--- config.mk ---
export PLATFORM = asap7
export DESIGN_NAME = sipo_deserializer_flat
export DESIGN_NICKNAME = d
export VERILOG_FILES = /design/src/rtl/sipo_deserializer_if.sv /design/src/rtl/sipo_deserializer.sv /design/src/flat_wrapper.sv
export SDC_FILE = /design/constraint.sdc
export NUM_CORES = 1
export LEC_CHECK = 0
export ABC_AREA = 1
export BUFFER_PORTS_ARGS = -buffer_cell BUFx2_ASAP7_75t_R
export CORE_MARGIN = 1
export CORE_UTILIZATION = 57
export CORNER = TC
export DETAILED_ROUTE_END_ITERATION = 10
export GPL_TIMING_DRIVEN = 1
export PLACE_DENSITY = 0.82
export SLEW_MARGIN = 20
export SYNTH_ARGS = -nofsm -noshare
export SYNTH_HDL_FRONTEND = slang
export SYNTH_SLANG_ARGS = --single-unit
--- constraint.sdc ---
# times in ps, capacitances in fF
create_clock -name clk -period 330 [get_ports clk]
set_clock_uncertainty 10 [all_clocks]
set_input_delay 16.5 -clock clk [delete_from_list [all_inputs] [get_ports clk]]
set_output_delay 16.5 -clock clk [all_outputs]
set_load 1 [all_outputs]
--- src/rtl/sipo_deserializer_if.sv ---
// Handshake and data bundle between a serial source / parallel sink and the SIPO deserializer.
// master = the environment that drives bits and acknowledges words; slave = the deserializer.
interface sipo_deserializer_if #(
    parameter int WIDTH = 4
);
    localparam int CNT_W = $clog2(WIDTH + 1);

    logic             clr;
    logic             sin;
    logic             sin_valid;
    logic             out_ready;
    logic [WIDTH-1:0] q;
    logic             q_valid;
    logic             busy;
    logic [CNT_W-1:0] bit_cnt;
    logic             overrun;

    modport master (
        output clr, sin, sin_valid, out_ready,
        input  q, q_valid, busy, bit_cnt, overrun
    );

    modport slave (
        input  clr, sin, sin_valid, out_ready,
        output q, q_valid, busy, bit_cnt, overrun
    );
endinterface

--- src/rtl/sipo_deserializer.sv ---
// Serial-in parallel-out deserializer: collects WIDTH qualified bits into a word and
// presents it on q with a valid/ready handshake; a word completing while q is still held is dropped.
module sipo_deserializer #(
    parameter int WIDTH     = 4,
    parameter bit MSB_FIRST = 1'b1
) (
    input  logic                  clk,
    input  logic                  rst,
    sipo_deserializer_if.slave    bus
);
    localparam int               CNT_W    = $clog2(WIDTH + 1);
    localparam logic [CNT_W-1:0] LAST_CNT = CNT_W'(WIDTH - 1);

    typedef enum logic {
        IDLE  = 1'b0,
        SHIFT = 1'b1
    } state_t;

    state_t           r_state, w_state_nxt;
    logic [WIDTH-1:0] r_shift, w_shift_nxt;
    logic [WIDTH-1:0] r_q, w_q_nxt;
    logic [CNT_W-1:0] r_cnt, w_cnt_nxt;
    logic             r_q_valid, w_q_valid_nxt;
    logic             r_overrun, w_overrun_nxt;
    logic [WIDTH-1:0] w_shifted;
    logic             w_complete;

    assign w_shifted  = MSB_FIRST ? {r_shift[WIDTH-2:0], bus.sin}
                                  : {bus.sin, r_shift[WIDTH-1:1]};
    assign w_complete = !bus.clr && bus.sin_valid && (r_cnt == LAST_CNT);

    // NOTE: every output of this block is given a hold value first, so no path leaves it unassigned and no latch is inferred.
    always_comb begin
        w_state_nxt   = r_state;
        w_shift_nxt   = r_shift;
        w_cnt_nxt     = r_cnt;
        w_q_nxt       = r_q;
        w_q_valid_nxt = r_q_valid;
        w_overrun_nxt = r_overrun;

        // The consumer handshake is independent of clr; a completion below may re-assert valid.
        if (r_q_valid && bus.out_ready) begin
            w_q_valid_nxt = 1'b0;
        end

        if (bus.clr) begin
            w_shift_nxt   = '0;
            w_cnt_nxt     = '0;
            w_state_nxt   = IDLE;
            w_overrun_nxt = 1'b0;
        end else if (bus.sin_valid) begin
            if (w_complete) begin
                w_shift_nxt = '0;
                w_cnt_nxt   = '0;
                w_state_nxt = IDLE;
                if (!r_q_valid || bus.out_ready) begin
                    w_q_nxt       = w_shifted;
                    w_q_valid_nxt = 1'b1;
                end else begin
                    w_overrun_nxt = 1'b1;
                end
            end else begin
                w_shift_nxt = w_shifted;
                w_cnt_nxt   = r_cnt + CNT_W'(1);
                w_state_nxt = SHIFT;
            end
        end
    end

    // NOTE: state registers use non-blocking assignments so every flop samples pre-edge values.
    always_ff @(posedge clk or negedge rst) begin
        if (!rst) begin
            r_state   <= IDLE;
            r_shift   <= '0;
            r_cnt     <= '0;
            r_q       <= '0;
            r_q_valid <= 1'b0;
            r_overrun <= 1'b0;
        end else begin
            r_state   <= w_state_nxt;
            r_shift   <= w_shift_nxt;
            r_cnt     <= w_cnt_nxt;
            r_q       <= w_q_nxt;
            r_q_valid <= w_q_valid_nxt;
            r_overrun <= w_overrun_nxt;
        end
    end

    assign bus.q       = r_q;
    assign bus.q_valid = r_q_valid;
    assign bus.busy    = (r_state == SHIFT);
    assign bus.bit_cnt = r_cnt;
    assign bus.overrun = r_overrun;
endmodule
--- src/flat_wrapper.sv ---
// flat-port wrapper written by rule: the top's interface ports become plain ports
module sipo_deserializer_flat 
#(
    parameter int WIDTH     = 4,
    parameter bit MSB_FIRST = 1'b1
)
  (clk, rst, bus_clr, bus_sin, bus_sin_valid, bus_out_ready, bus_q, bus_q_valid, bus_busy, bus_bit_cnt, bus_overrun);
  sipo_deserializer_if #(.WIDTH(WIDTH)) bus_i ();
  input  logic clk;
  input  logic rst;
  input wire logic [$bits(bus_i.clr)-1:0] bus_clr;
  input wire logic [$bits(bus_i.sin)-1:0] bus_sin;
  input wire logic [$bits(bus_i.sin_valid)-1:0] bus_sin_valid;
  input wire logic [$bits(bus_i.out_ready)-1:0] bus_out_ready;
  output wire logic [$bits(bus_i.q)-1:0] bus_q;
  output wire logic [$bits(bus_i.q_valid)-1:0] bus_q_valid;
  output wire logic [$bits(bus_i.busy)-1:0] bus_busy;
  output wire logic [$bits(bus_i.bit_cnt)-1:0] bus_bit_cnt;
  output wire logic [$bits(bus_i.overrun)-1:0] bus_overrun;
  assign bus_i.clr = bus_clr;
  assign bus_i.sin = bus_sin;
  assign bus_i.sin_valid = bus_sin_valid;
  assign bus_i.out_ready = bus_out_ready;
  assign bus_q = bus_i.q;
  assign bus_q_valid = bus_i.q_valid;
  assign bus_busy = bus_i.busy;
  assign bus_bit_cnt = bus_i.bit_cnt;
  assign bus_overrun = bus_i.overrun;
  sipo_deserializer #(.WIDTH(WIDTH), .MSB_FIRST(MSB_FIRST)) u_core (.clk(clk), .rst(rst), .bus(bus_i));
endmodule
==> results of run 1 <==
[path summary, 6_finish.rpt]
path	end	slack, ps
min	u_core.bus.q[2]	1
max reg2reg	u_core.bus.q[0]	125
max in group asynchronous	u_core.bus.overrun	281
max	u_core.bus.q[0]	125
min in group asynchronous	u_core.bus.q[0]	8
min reg2reg	u_core.bus.busy	47
[cell usage in the layout (no fill, tap or decap), drive strengths merged]
master | Yosys | routed
BUF | 0 | 26
INV | 20 | 20
DFFASRHQN | 13 | 13
TIEHI | 1 | 13
NAND2 | 9 | 9
OAI21 | 5 | 5
NOR2 | 5 | 5
NAND3 | 5 | 5
OAI22 | 3 | 3
OA211 | 1 | 1
AO32 | 1 | 1
AND2 | 1 | 1
AO21 | 1 | 1
AOI21 | 1 | 1
[where the power goes]
| group | internal (W) | total, W | switching [W] |
|---|---|---|---|
| sequential | 0.0000311 | 0.0000330 | 0.00000193 |
| combinational | 0.00000607 | 0.0000152 | 0.00000914 |
| clock | 0.0000219 | 0.0000374 | 0.0000155 |
[layout make-up]
class,instances,area share [%]
flip-flops and latches,13,37.0
repair buffers,22,12.0
clock buffers,4,3.18
tie cells,13,4.27
inverters,20,6.90
multi-input cells,32,30.0
well taps,30,6.57
[worst max-delay path: cells and delay by family, from the launching register on]
kind / cells / cell delay (ps)
flip-flops: 1 / 80
AND/OR/NAND/NOR: 5 / 96
[synthesized netlist by cell type, types with 3 or more instances]
cell type / count / area [sq um]
NAND3x1: 4 / 0.642
OAI21x1: 5 / 0.583
INVx2: 3 / 0.175
NOR2x2: 4 / 0.583
NAND2x1: 8 / 0.700
DFFASRHQNx1: 13 / 4.93
INVx1: 17 / 0.744
OAI22x1: 3 / 0.437
[routing by layer]
layer,global-route usage (%),vias up,part of all wire (%)
M5,3.88,0,8.1
M6,0,0,0
M4,2.84,15,10
M1,-,261,-
M7,0,-,0
M2,11.0,353,31
M3,11.0,36,50
[registers in the layout, summed over array words and instances, names as in the netlist]
signal,cells
u_core.bus.q_valid,1
u_core.bus.bit_cnt,3
u_core.bus.overrun,1
u_core.r_shift,3
u_core.bus.busy,1
u_core.bus.q,4
[what timing repair did]
item	in CTS	in global routing
setup endpoints to repair	0	0
hold buffers	7	0
endpoints found under the hold margin	16	0
[stage by stage]
| step | hold slack [ps] | area (sq um) | power [W] | cells | util [%] |
|---|---|---|---|---|---|
| 2_1_floorplan | -14.7 | 10.4 | 0.0000424 | 78 | - |
| 6_report | 1.03 | 13.3 | 0.0000857 | 134 | 80.1 |
| 3_5_place_dp | 12.6 | 12.4 | 0.0000478 | 123 | 74.5 |
| 4_1_cts | 0.755 | 13.3 | 0.0000861 | 134 | 80.1 |
| 3_3_place_gp | 12.4 | 12.4 | 0.0000475 | 123 | 74.5 |
| 5_1_grt | 0.894 | 13.3 | 0.0000886 | 134 | 80.1 |
[logic make-up (layout without fill, tap and decap cells)]
kind of cell           Yosys count  count (layout)  synth area share, %
AO/OA/AOI/OAI                   12              12                 14.7
buffers and inverters           20              46                 9.29
flip-flops                      13              13                 49.9
other                            1              13                0.442
AND/OR/NAND/NOR                 20              20                 25.7
==> impl_results.md, run 1 <==
- Status: completed
- Critical-path cell list: NOR2x2 > NAND2x2 > NOR2x2 > NAND3x1 > NAND2x1
- CTS clk-pin slew, worst paths: 26 ps
- Setup bufs post-CTS: 0
- Drc violations: 0
- M4 wire len: 15 um
- Site row count: 15
- Final Max Tran Viols: 0
- Leakage: 8.58 nW
- Number of global-route vias before repair: 633
- H-tree depth: 1
- DR iter-0 viols: 9
- Max FO, Critical Path: 5
- Synth-to-Final Area Change: 34.7%
- Hold Vio Cnt, Final: 0
- Starting Density: 59.5%
- Min Tclk post-route: 205 ps
- Cell area after synthesis: 9.89 sq um
- Seq/Total Area, Yosys: 49.9%
- Synth Register Bits: 13
- Max Fclk: 4880 MHz
- Die Span Y: 6.16 um
- Worst setup EP type: register
- I/O Buffers: 15
- Clk sinks: 13
- Async set-reset flop share out of synthesis: 100%
- Syn Area/Cell: 0.150 sq um
- Hold-critical path depth: 4
- CP startpoint: u_core.bus.bit_cnt[0]
- Pre-CTS WS: 125 ps
- Hold path startpoint: bus_out_ready
- M2 Routed Length: 46 um
- WL/cell: 1.11 um
- Pin count of the biggest net entering global routing: 14
- Tot GR Track Use: 5.76%
- Cells after Synth: 66
- Fillers: 77
- NumNets Final: 111
- Critical path's largest stage delay: 80 ps
- Vias per cell: 4.96
- Core footprint: 16.6 sq um
- Reg area: 4.93 sq um
- Setup_tns: 0 ps
- Die Footprint: 38.0 sq um
- CTS tree: done
- Via count: 665
- Fin crit share: 62.1%
- Ports: 16
- Detailed placement HPWL: 118 um
- Reg2reg path depth: 5
- Synth warn: 1
- RSZ-0062 raised after global routing: false
- Min-delay worst type: in -> reg
- Highest-delay cell along the critical path: DFFASRHQNx1
- Final worst slack: 125 ps
- Peak VDD IR: 0.00247 V
- Worst Tran Pin Value: 65.1 ps
- Root buffer cell: BUFx2
- Wire length on M3: 74 um
- Share of layout cells above drive strength 1: 35.6%
- Width of the die: 6.16 um
- Worst reg2reg startpoint: u_core.bus.bit_cnt[0]
- Total grt overflow: 0
- Worst EP required: 345 ps
- Longest Clk Path Bufs: 2
- Routed WL: 149 um
- Slew margin rel.: 79.6%
- CP dominant cell by count: NOR2x2
- Max-Cap Viols: 0
- Top FF cell, synth: DFFASRHQNx1
- Resize count post-CTS: 0
- Total CTS buffers: 3
- WS Path Type: reg -> reg
- # setup viols final: 0
- DRT Pass-1 Iters: 2
- PwrDens: 6430 mW/mm^2
- Clk Latency, worst-skew pair: 42 ps
- Global-route wire length before repair: 258 um
- Final Wtd Congestion: 0.466
- Post-DRT Antenna Nets: 0
- Worst EP arrival: 220 ps
- Kind of start point of the critical path: register
- Synth unique cells: 17
- Area taken by multi-input logic gates: 3.99 sq um
- ANT cells: 0
(Power assumes the default switching activity.)
==> run 2, diff against run 1 <==
CORE_UTILIZATION = 53   (was 57)
PLACE_DENSITY = 0.78   (was 0.82)
clock period = 190 ps   (was 330 ps; I/O delays follow)
==> run 2 against run 1 <==
  * Combinational power rose by 110%
  * The flow now finishes with violations (negative setup slack)
  * Clock power up 28%
  * First-iteration DRC count rose by 67%
  * Global-route usage about the same
  * Register-to-register slack got worse by 130 ps
  * Routed wire length is 17% higher
  * Via count grew 4.4%
==> impl_results.md, run 2 (synthesized netlist as in run 1, its figures left out) <==
- Status: finished, violations left
- Failing checks: negative setup slack
- CP dominant cell by count: NOR2x2
- Min Tclk post-route: 197 ps
- Post-DRT Antenna Nets: 0
- Global-route wire length before repair: 294 um
- WS Path Type: reg -> reg
- H-tree depth: 1
- Detailed placement HPWL: 125 um
- Hold Vio Cnt, Final: 0
- Synth-to-Final Area Change: 40.7%
- Peak VDD IR: 0.00384 V
- Total power: 0.000136 W
- Via count: 694
- Most common cell after layout, fill and taps aside: BUFx2
- Critical path's largest stage delay: 75 ps
- Max FO, Critical Path: 5
- WHS: 1.21 ps
- Critical-path cell list: NOR2x2 > NAND2x2 > NOR2x2 > NAND3x1 > NAND2x1
- Vias per cell: 4.89
- # setup viols final: 9
- Number of global-route vias before repair: 696
- Max FFs per register: 4
- Total CTS buffers: 3
- Starting Density: 57.2%
- Worst EP required: 205 ps
- Slew margin rel.: 83.0%
- Clk sinks: 13
- Max-Cap Viols: 0
- Worst EP arrival: 212 ps
- Final worst slack: -7.45 ps
- Kind of start point of the critical path: register
- Worst setup EP type: register
- I/O Buffers: 15
- Width of the die: 6.32 um
- Max Fclk: 5060 MHz
- NumNets Final: 119
- RSZ-0062 raised after global routing: true
- CTS tree: done
- Clk Latency, worst-skew pair: 41 ps
- CTS clk-pin slew, worst paths: 24 ps
- Leakage: 9.64 nW
- M4 wire len: 14 um
- Flop-to-flop setup slack: -7 ps
- PwrDens: 9800 mW/mm^2
- DR iter-0 viols: 15
- Fin crit share: 104%
- Root buffer cell: BUFx2
- WL/cell: 1.23 um
- Worst Tran Pin Value: 54.4 ps
- Core footprint: 17.3 sq um
- DRT Pass-1 Iters: 3
- M2 Routed Length: 62 um
- Site row count: 15
- Routed WL: 175 um
- Pin count of the biggest net entering global routing: 14
- Highest-delay cell along the critical path: DFFASRHQNx1
- Longest Clk Path Bufs: 2
- Min-delay worst type: in -> async
- Tot GR Track Use: 5.78%
- Most frequent cells in the layout: BUFx2, INVx1, DFFASRHQNx1, TIEHIx1
- Share of layout cells above drive strength 1: 42.0%
- Final Max Tran Viols: 0
- Final Wtd Congestion: 0.470
- ANT cells: 0
- Drc violations: 0
- Die Footprint: 39.9 sq um
- Total grt overflow: 0
- Die Span Y: 6.32 um
- Ports: 16
- Wire length on M3: 89 um
- Fillers: 89
==> run 2: area by class of cell <==
type                    count  area, sq um  area share (%)
flip-flops and latches     13         4.93            35.4
multi-input cells          32         3.99            28.7
repair buffers             30         2.30            16.6
inverters                  20        0.948            6.81
well taps                  30        0.875            6.29
tie cells                  13        0.569            4.09
clock buffers               4        0.292            2.10
==> run 2: repair_timing <==
action | 4_1_cts | 5_1_grt
setup buffers | 2 | 1
hold buffers | 9 | 0
hold endpoints to repair | 21 | 0
endpoints found under the setup margin | 10 | 10
gates cloned | 0 | 0
resized for setup | 1 | 3
pin swaps | 3 | 5
==> run 2: layer usage <==
layer | track usage (%) | up-vias | share of wire, %
M7 | 0 | - | 0
M6 | 0 | 0 | 0
M5 | 2.85 | 0 | 5.1
M4 | 2.16 | 11 | 8.0
M3 | 11.1 | 36 | 51
M2 | 12.4 | 370 | 35
M1 | - | 277 | -
==> run 2: metrics by stage <==
stage	util (%)	setup TNS, ps	std cells	setup slack, ps	area (sq um)
global route	80.5	-109	142	-13.4	13.9
detailed placement	73.2	-22.0	126	-5.09	12.6
finish	80.5	-46.6	142	-7.45	13.9
CTS	79.7	-19.6	141	-4.54	13.8
floorplan	-	-37.0	78	-5.73	10.4
global placement	73.2	-0.212	126	-0.212	12.6
==> run 2: power by group <==
part	internal, W	leakage (nW)	total, W	switching, W
registers	0.0000540	1.91	0.0000570	0.00000297
clock network	0.0000214	0.273	0.0000479	0.0000265
logic	0.0000138	7.45	0.0000315	0.0000176
==> run 2: path summary, 6_finish.rpt <==
check                                      start                     to  cells after the start
max in group asynchronous                    rst  u_core.bus.bit_cnt[2]                      4
min in group clk                         bus_clr     u_core.bus.overrun                      4
max reg2reg                u_core.bus.bit_cnt[1]        u_core.bus.q[1]                      5
min                                          rst      u_core.r_shift[1]                      4
max                        u_core.bus.bit_cnt[1]        u_core.bus.q[1]                      5
min reg2reg                      u_core.bus.busy        u_core.bus.busy                      1
==> run 2: critical path: cells and delay by family (launching register included) <==
family        cells  cell delay [ps]
simple gates      5               93
flops             1               75
